[src/rtl/pre_decoder_2_4.sv]
`default_nettype none
// ============================================================================
//  Module      : pre_decoder_2_4
//  Description : 2-to-4 one-hot pre-decoder with registered copy, change pulse
//                and optional decode coverage (macro PREDECODER_COVERAGE_EN).
//  Revision    : 1.0  initial release
// ============================================================================
module pre_decoder_2_4 #(
    parameter int ACTIVE_LOW = 0,
    parameter int CNT_W      = 8
) (
    input  logic             clk,
    input  logic             rst,
    input  logic [1:0]       in,
    output logic [3:0]       out,
    output logic [3:0]       out_q,
    output logic             chg,
    output logic [3:0]       cov_mask,
    output logic             all_seen,
    output logic [CNT_W-1:0] hit_cnt
);

    localparam logic [3:0] c_INV_MASK = (ACTIVE_LOW != 0) ? 4'hF : 4'h0;

    logic [3:0] w_onehot;
    logic [3:0] w_out;
    logic       w_change;

    logic [3:0] r_out_q;
    logic       r_chg;
    logic [1:0] r_prev;
    logic       r_first;

    assign w_onehot = 4'b0001 << in;
    assign w_out    = w_onehot ^ c_INV_MASK;
    assign out      = w_out;

    // The cycle right after reset release compares against a code captured
    // while in reset, so it is never treated as a change.
    assign w_change = (in != r_prev) && !r_first;

    always_ff @(posedge clk) begin
        if (rst) begin
            r_out_q <= c_INV_MASK;
            r_chg   <= 1'b0;
            r_prev  <= in;
            r_first <= 1'b1;
        end else begin
            r_out_q <= w_out;
            r_chg   <= w_change;
            r_prev  <= in;
            r_first <= 1'b0;
        end
    end

    assign out_q = r_out_q;
    assign chg   = r_chg;

`ifdef PREDECODER_COVERAGE_EN
    localparam logic [CNT_W-1:0] c_HIT_MAX = '1;

    logic [3:0]       r_cov;
    logic [CNT_W-1:0] r_hit;

    // Coverage tracks the un-inverted decode regardless of output polarity.
    always_ff @(posedge clk) begin
        if (rst) begin
            r_cov <= 4'h0;
            r_hit <= '0;
        end else begin
            r_cov <= r_cov | w_onehot;
            if (w_change && (r_hit != c_HIT_MAX)) begin
                r_hit <= r_hit + CNT_W'(1);
            end
        end
    end

    assign cov_mask = r_cov;
    assign all_seen = (r_cov == 4'hF);
    assign hit_cnt  = r_hit;
`else
    assign cov_mask = 4'h0;
    assign all_seen = 1'b0;
    assign hit_cnt  = '0;
`endif

endmodule
`default_nettype wire

[config.mk]
export PLATFORM = ihp-sg13g2
export DESIGN_NAME = pre_decoder_2_4
export DESIGN_NICKNAME = d
export VERILOG_FILES = /design/src/rtl/pre_decoder_2_4.sv
export SDC_FILE = /design/constraint.sdc
export NUM_CORES = 1
export LEC_CHECK = 0
export BUFFER_PORTS_ARGS = -buffer_cell sg13g2_buf_2
export CORE_AREA = 24 24 87 90
export DETAILED_ROUTE_END_ITERATION = 8
export DIE_AREA = 0 0 111 114
export PLACE_DENSITY = 0.36
export SKIP_CTS_REPAIR_TIMING = 1
export SYNTH_ARGS = -nofsm -noshare
export SYNTH_HDL_FRONTEND = slang
export SYNTH_SLANG_ARGS = --single-unit
[constraint.sdc]
create_clock -name clk -period 0.8 [get_ports clk]
set_input_delay 0 -clock clk [delete_from_list [all_inputs] [get_ports clk]]
set_output_delay 0 -clock clk [all_outputs]
set_load 0.03 [all_outputs]
[ihp-sg13g2_excerpts/config.mk]
# Some lines of ihp-sg13g2/config.mk
# A value set with ?= is a default, which the design's own settings replace.
export DONT_USE_CELLS += \
sg13g2_lgcp_1 \
sg13g2_sighold \
sg13g2_slgcp_1 \
sg13g2_dfrbp_2
export MIN_ROUTING_LAYER    ?= Metal2
export MAX_ROUTING_LAYER    ?= Metal5
[ihp-sg13g2_excerpts/tech.lef]
# Some lines of ihp-sg13g2/lef/sg13g2_tech.lef
LAYER Metal1
  TYPE ROUTING ;
  DIRECTION HORIZONTAL ;
  PITCH 0.42 ;
  WIDTH 0.16 ;
END Metal1
LAYER Metal2
  TYPE ROUTING ;
  DIRECTION VERTICAL ;
  PITCH 0.48 ;
  WIDTH 0.20 ;
END Metal2
LAYER Metal3
  TYPE ROUTING ;
  DIRECTION HORIZONTAL ;
  PITCH 0.42 ;
  WIDTH 0.20 ;
END Metal3
LAYER Metal4
  TYPE ROUTING ;
  DIRECTION VERTICAL ;
  PITCH 0.48 ;
  WIDTH 0.20 ;
END Metal4
LAYER Metal5
  TYPE ROUTING ;
  DIRECTION HORIZONTAL ;
  PITCH 0.42 ;
  WIDTH 0.20 ;
END Metal5
# Some lines of ihp-sg13g2/lef/sg13g2_stdcell.lef
SITE CoreSite
  CLASS CORE ;
  SIZE 0.48 BY 3.78 ;
END CoreSite
[ihp-sg13g2_excerpts/setRC.tcl]
# Some lines of ihp-sg13g2/setRC.tcl
# Resistance in kohm and capacitance in pF, per um of wire. Final timing uses extracted values instead.
set_layer_rc -layer Metal2 -resistance 2.53519E-03 -capacitance 1.69121E-04
set_layer_rc -layer Metal3 -resistance 1.54329E-03 -capacitance 1.82832E-04
set_layer_rc -layer Metal4 -resistance 6.31424E-04 -capacitance 1.66454E-04
set_layer_rc -layer Metal5 -resistance 6.84051E-04 -capacitance 8.57431E-05
set_wire_rc -signal -resistance 2.07259E-03 -capacitance 1.73072E-04
set_wire_rc -clock -resistance 2.48603E-03 -capacitance 1.44812E-04
[ihp-sg13g2_excerpts/cells.lib]
/* An excerpt, not the whole library; the values are those that the flow read. It holds, for a
   selection of cell families, the type with the most instances after synthesis. Some cells of the
   worst setup path after layout are included. Some of that path's arcs have their delay table, with
   only the index points near the path's slews and loads. Other cells, attributes and tables are
   omitted. */
/* ihp-sg13g2/lib/sg13g2_stdcell_typ_1p20V_25C.lib */
library (sg13g2_stdcell_typ_1p20V_25C) {
  delay_model : table_lookup;
  capacitive_load_unit (1,pf);
  leakage_power_unit : "1pW";
  time_unit : "1ns";
  voltage_unit : "1V";
  nom_temperature : 25;
  nom_voltage : 1.2;
  operating_conditions (sg13g2_stdcell_typ_1p20V_25C) {
    process : 1;
    temperature : 25;
    voltage : 1.2;
  }
  lu_table_template (TIMING_DELAY_7x7ds1) {
    variable_1 : input_net_transition;
    variable_2 : total_output_net_capacitance;
  }
  cell (sg13g2_buf_1) {
    area : 7.2576;
    cell_leakage_power : 110.317;
    pin (X) {
      direction : "output";
      function : "A";
    }
    pin (A) {
      direction : "input";
      capacitance : 0.00226339;
    }
  }
  cell (sg13g2_buf_2) {
    area : 9.072;
    pin (X) {
      direction : "output";
      function : "A";
      timing () {
        related_pin : "A";
        timing_sense : positive_unate;
        timing_type : combinational;
        cell_rise (TIMING_DELAY_7x7ds1) {
          index_1 ("0.0186, 0.0966, 0.174");
          index_2 ("0.001, 0.0468");
          values ( \
            "0.0560683, 0.126202", \
            "0.0935084, 0.164723", \
            "0.117733, 0.190429" \
          );
        }
      }
    }
    pin (A) {
      direction : "input";
      capacitance : 0.00261926;
    }
  }
  cell (sg13g2_dfrbpq_1) {
    area : 48.9888;
    cell_leakage_power : 510.516;
    pin (Q) {
      direction : "output";
      function : "IQ";
    }
    pin (CLK) {
      direction : "input";
      capacitance : 0.00276968;
    }
    pin (D) {
      direction : "input";
      capacitance : 0.00141962;
    }
    pin (RESET_B) {
      direction : "input";
      capacitance : 0.00508666;
    }
    ff (IQ,IQN) {
      clear : "RESET_B'";
      clocked_on : "CLK";
      next_state : "D";
    }
  }
  cell (sg13g2_dlygate4sd3_1) {
    area : 16.3296;
    pin (X) {
      direction : "output";
      function : "A";
      timing () {
        related_pin : "A";
        timing_sense : positive_unate;
        timing_type : combinational;
        cell_rise (TIMING_DELAY_7x7ds1) {
          index_1 ("0.0186, 0.0966");
          index_2 ("0.001, 0.0234");
          values ( \
            "0.345051, 0.422955", \
            "0.385669, 0.463611" \
          );
        }
      }
    }
    pin (A) {
      direction : "input";
      capacitance : 0.00150175;
    }
  }
  cell (sg13g2_inv_2) {
    area : 7.2576;
    pin (Y) {
      direction : "output";
      function : "!(A)";
      timing () {
        related_pin : "A";
        timing_sense : negative_unate;
        timing_type : combinational;
        cell_fall (TIMING_DELAY_7x7ds1) {
          index_1 ("0.0186, 0.0966");
          index_2 ("0.001, 0.0468, 0.078");
          values ( \
            "0.0173028, 0.0716669, 0.106156", \
            "0.0342181, 0.117249, 0.15504" \
          );
        }
      }
    }
    pin (A) {
      direction : "input";
      capacitance : 0.00567488;
    }
  }
  cell (sg13g2_nor2_1) {
    area : 7.2576;
    pin (Y) {
      direction : "output";
      function : "!(A+B)";
      timing () {
        related_pin : "A";
        timing_sense : negative_unate;
        timing_type : combinational;
        cell_rise (TIMING_DELAY_7x7ds1) {
          index_1 ("0.0186, 0.0966");
          index_2 ("0.001, 0.0234");
          values ( \
            "0.0419479, 0.172917", \
            "0.0656106, 0.20404" \
          );
        }
      }
    }
    pin (A) {
      direction : "input";
      capacitance : 0.00304068;
    }
    pin (B) {
      direction : "input";
      capacitance : 0.00291906;
    }
  }
  cell (sg13g2_nor3_1) {
    area : 9.072;
    cell_leakage_power : 95.0841;
    pin (Y) {
      direction : "output";
      function : "!(A+B+C)";
    }
    pin (A) {
      direction : "input";
      capacitance : 0.00301098;
    }
    pin (B) {
      direction : "input";
      capacitance : 0.00302226;
    }
    pin (C) {
      direction : "input";
      capacitance : 0.00289876;
    }
  }
}
### Word level (Yosys, flattened, before mapping)

Cells that the tools add are included.

| storage, ports and cells | value |
|---|---|
| input port bits | 4 |
| output and inout port bits | 22 |
| register bits | 8 |
| word-level logic and storage cells | 9 |

| cells by class | value |
|---|---|
| reductions and logical operators | 2 |
| mux-type cells | 1 |
| equal/unequal tests | 1 |
| shift-type cells | 1 |

Operator list:

| kind | count |
|---|---|
| << shifter 1 x 2 -> 4 bit, first input constant | 1 |
| != test 2 bit | 1 |
| logical AND 1 bit | 1 |
| zero test 1 bit | 1 |
| 2-to-1 mux 1 bit | 1 |

### Depth between registers and ports, before layout

| depth | value |
|---|---|
| depth after elaboration | 2 |
| mapped depth | 2 |
| mapped depth without buffers | 2 |

### Worst setup path before layout

OpenSTA, ideal clock, no wires.

| path | value |
|---|---|
| path kind | flip-flop to flip-flop |
| from | register r_prev[1] |
| to | register r_chg (netlist: chg) |
| clock period less this slack | 426 ps |
| required time | 678 ps |
| stages on the path, launching flop included | 3 |
| buffers on the path | 0 |
| slack | 374 ps |
| setup time | 122 ps |
| data arrival time | 304 ps |
| cell sequence | dfrbpq_1 -> xnor2_1 -> a21oi_1 |

| between the ends | value |
|---|---|
| word-level cells in the longest chain between the ends | 2 |

Ends and longest elaborated chain:

| element | RTL line | source |
|---|---|---|
| start, declared | 31 | `logic [1:0] r_prev;` |
| start signal, assigned | 46 | `r_prev <= in;` |
| start signal, assigned | 51 | `r_prev <= in;` |
| != test 2 bit | 40 | `assign w_change = (in != r_prev) && !r_first;` |
| logical AND 1 bit | 40 |  |
| end signal, assigned | 50 | `r_chg <= w_change;` |
| end, declared | 30 | `logic r_chg;` |

No other way between the ends.
A chain may end at the register's enable or synchronous reset.

### Worst setup path after layout

| path | value |
|---|---|
| from | input in[0] |
| to | output out[3] |

| between the ends | value |
|---|---|
| word-level cells in the longest chain between the ends | 1 |

Ends and longest elaborated chain:

| element | RTL line | source |
|---|---|---|
| start, declared | 14 | `input logic [1:0] in,` |
| << shifter 1 x 2 -> 4 bit | 34 | `assign w_onehot = 4'b0001 << in;` |
| end, declared | 15 | `output logic [3:0] out,` |

No other way between the ends.

### Cells and area after synthesis, for the excerpt's cell types

Instances and area:

| cell type | count | total area (µm²) |
|---|---|---|
| buf_1 | 13 | 94.3 |
| dfrbpq_1 | 8 | 391.9 |
| nor3_1 | 4 | 36.3 |
| nor2_1 | 4 | 29.0 |
| inv_2 | 2 | 14.5 |
| types not in the excerpt (5) | 6 | 61.7 |
| total | 37 | 627.8 |

### Slew, load and delay along the final worst setup path

With extracted wires. A load is pins plus wire; the timer also models wire resistance, so a delay can differ from the table's value at that load.

| start of the path | value |
|---|---|
| path kind | input port to output port |
| arrival at the input port | 0.0000 ns |

Arc by arc:

| cell type | pins | edge in and out | wire delay to the input (ns) | input transition (ns) | load capacitance (pF) | cell delay (ns) |
|---|---|---|---|---|---|---|
| dlygate4sd3_1 | A->X | rise->rise | 0.0000 | 0.0000 | 0.0035 | 0.3440 |
| buf_2 | A->X | rise->rise | 0.0000 | 0.0362 | 0.0369 | 0.1193 |
| inv_2 | A->Y | rise->fall | 0.0007 | 0.0842 | 0.0156 | 0.0565 |
| nor2_1 | A->Y | fall->rise | 0.0001 | 0.0402 | 0.0041 | 0.0669 |
| buf_2 | A->X | rise->rise | 0.0000 | 0.0541 | 0.0325 | 0.1214 |

| at the end point | value |
|---|---|
| data arrival time | 0.7095 ns |
| required time | 0.8000 ns |
| slack | 0.0905 ns |

==> impl_metrics.yaml <==
sta:
  fin_tns_setup_ns: 0
  period_minus_slack_ns: 0.7095
  setup-violations-final: 0
  fin_ws_ns: 0.09051
  drv_fanout: 0
  drv_slew: 0
  relSlewSlack_pct: 96.64
  rsz0062_at_grt: "false"
  hold_viol_final: 0
  fin_worst_skew_ns: 0.0001328
  timing.fmax_ghz: 1.409
  tightest_slew_ns: 0.08421
  min_period_over_period_pct: 88.69
floorplan:
  rows: 16
  initial_core_util_pct: 16.51
  core_mm2: 0.003803
  tapCellCount: 0
  io-pin-count: 26
  dieArea_mm2: 0.01265
  die_w_um: 111
  die_h_um: 114
cts:
  cts-buffers-inserted: 3
  path_clk_slew_ns: 0.05
  cts_tree: "built"
  ctsRootBufferMaster: "buf_2"
  cts_max_level: 1
  clock_latency_ns: 0.15
  clk_path_buf_depth: 2
  cts.sinks: 8
drt:
  drt_first_pass_iters: 3
  drt_iter0_markers: 9
  via_per_inst: 3.852
  drc: 0
  detail-route-antenna-nets: 0
  wl_per_cell_um: 22.77
  wl_mm: 1.389
  vias: 235
logic_synthesis:
  avgSynthCellArea_um2: 16.97
  synthCells: 37
  ys.warnings.count: 1
  ys_types: 10
  syn_area_um2: 627.8
  ys_ff_latch: 8
  yosysSeqAreaShare_pct: 62.43
global_route:
  grt_pass1_vias: 270
  grt_usage_pct: 1.586
  grt_overflow: 0
  grt_max_degree: 8
  grt_pass1_wl_mm: 1.908
  antenna_found_initial: 0
setup_path:
  crit_family: "buffers and inverters"
  critical_path_class: "primary input to output port"
  required_ns: 0.80
  path_common_cell: "buf_2"
  cp-start-kind: "primary input"
  crit_end: "out[3]"
  crit_fanout: 7
  crit_slowest_cell: "dlygate4sd3_1"
  path_depth: 5
  cp_cell_sequence: "dlygate4sd3_1 > buf_2 > inv_2 > nor2_1 > buf_2"
  crit_buf_inv: 4
  worst_path_largest_cell_delay_ns: 0.34
  reg2reg_depth: 2
  worst_r2r_startpoint: "r_first"
  timing.critical_path.to_type: "output port"
  critical_path_arrival_ns: 0.71
  r2r_setup_slack_ns: 0.34
  reg2reg_to: "chg"
  worstSetupStartpoint: "in[0]"
finish:
  diodes: 0
  area_delta_synth_final_pct: 36.42
  layout_common_cells: "buf_2, tielo, dfrbpq_1, tiehi"
  final_util_pct: 22.52
  drive_above_1_share_pct: 27.87
  instances_no_fill: 61
  mostFrequentLayoutCell: "buf_2"
  nNetsFinal: 67
  nFillCells: 273
placement:
  place_congestion: 0.4996
  portBuffers: 12
  dp_hpwl_mm: 1.143
  dp_slack_ns: 0.3587
  dpl.cell_count: 55
job:
  cap_violations: 0
power:
  pwr-share-seq_pct: 67.2
  power.leakage_nw: 186.4
  p_sw_w: 0.0001704
  combPwrFrac_pct: 13.8
  p_int_w: 0.0006575
  p_total_w: 0.0008280
  p_sw_share_pct: 20.58
  clkPwrFrac_pct: 19.1
  cellPowerDensity_mw_per_mm2: 966.9
  ir_drop_mv: 1.619
outcome:
  status: "finished, final reports clean"
hold_path:
  hold_path_class: "flip-flop to flip-flop"
worst min-delay path by stage:
stage | cells past startpoint | from | slack [ns] | end
floorplan | 0 | rst | 0.03 | r_first
global placement | 1 | rst | 0.13 | r_first
detailed placement | 1 | rst | 0.13 | r_first
CTS | 1 | rst | -0.04 | r_first
global route | 2 | r_first | 0.34 | chg
finish | 2 | r_first | 0.31 | chg
worst register-to-register path, delay by kind of cell, from the launching register on:
kind             cells  stage delay (ns)
AO/OA/AOI/OAI        1             0.06
flip-flops           1             0.17
AND/OR/NAND/NOR      1             0.11
power by group through the flow:
stage	combinational, W	clock (W)	sequential [W]
after floorplan	0.0000744	0	0.000573
after global placement	0.000104	0	0.000563
after detailed placement	0.000104	0	0.000563
after CTS	0.000104	0.000168	0.000555
after global routing	0.000126	0.000179	0.000556
final	0.000114	0.000158	0.000556
layout make-up:
class / instances / area, um2 / share of cell area, %
Sequential cell: 8 / 391.9 / 45.76
Timing Repair Buffer: 15 / 157.9 / 18.43
Tie cell: 21 / 152.4 / 17.80
Multi-Input combinational cell: 12 / 112.5 / 13.14
Clock buffer: 3 / 27.22 / 3.178
Inverter: 2 / 14.52 / 1.695
through the flow:
step / instance area [um2] / hold WS [ns]
floorplan: 765.7 / 0.03223
global placement: 780.2 / 0.1345
detailed placement: 780.2 / 0.1323
CTS: 807.4 / -0.03526
global route: 856.4 / 0.3363
finish: 856.4 / 0.3144
flip-flops by register name, indices dropped and copies added, names as in the netlist:
signal / flops
chg: 1
out_q: 4
r_first: 1
r_prev: 2
routing by layer:
metal,vias up,routed length (um),track usage [%]
Metal5,-,0,0
Metal4,0,0,0
Metal3,0,708,2.842
Metal2,101,681,3.587
Metal1,134,-,-
logic make-up after synthesis:
family                 synth area share (%)
other                                 2.312
XOR/XNOR                              4.624
AO/OA/AOI/OAI                         1.445
buffers and inverters                 17.34
AND/OR/NAND/NOR                       11.85
flip-flops                            62.43
cells in the mapped netlist:
master,instances,area share [%]
nor3_1,4,5.8
or2_1,1,1.4
nor2_1,4,4.6
xnor2_1,2,4.6
dfrbpq_1,8,62
tiehi,1,1.2
inv_2,2,2.3
a21oi_1,1,1.4
buf_1,13,15
tielo,1,1.2
Power figures use the tool's default switching activity.
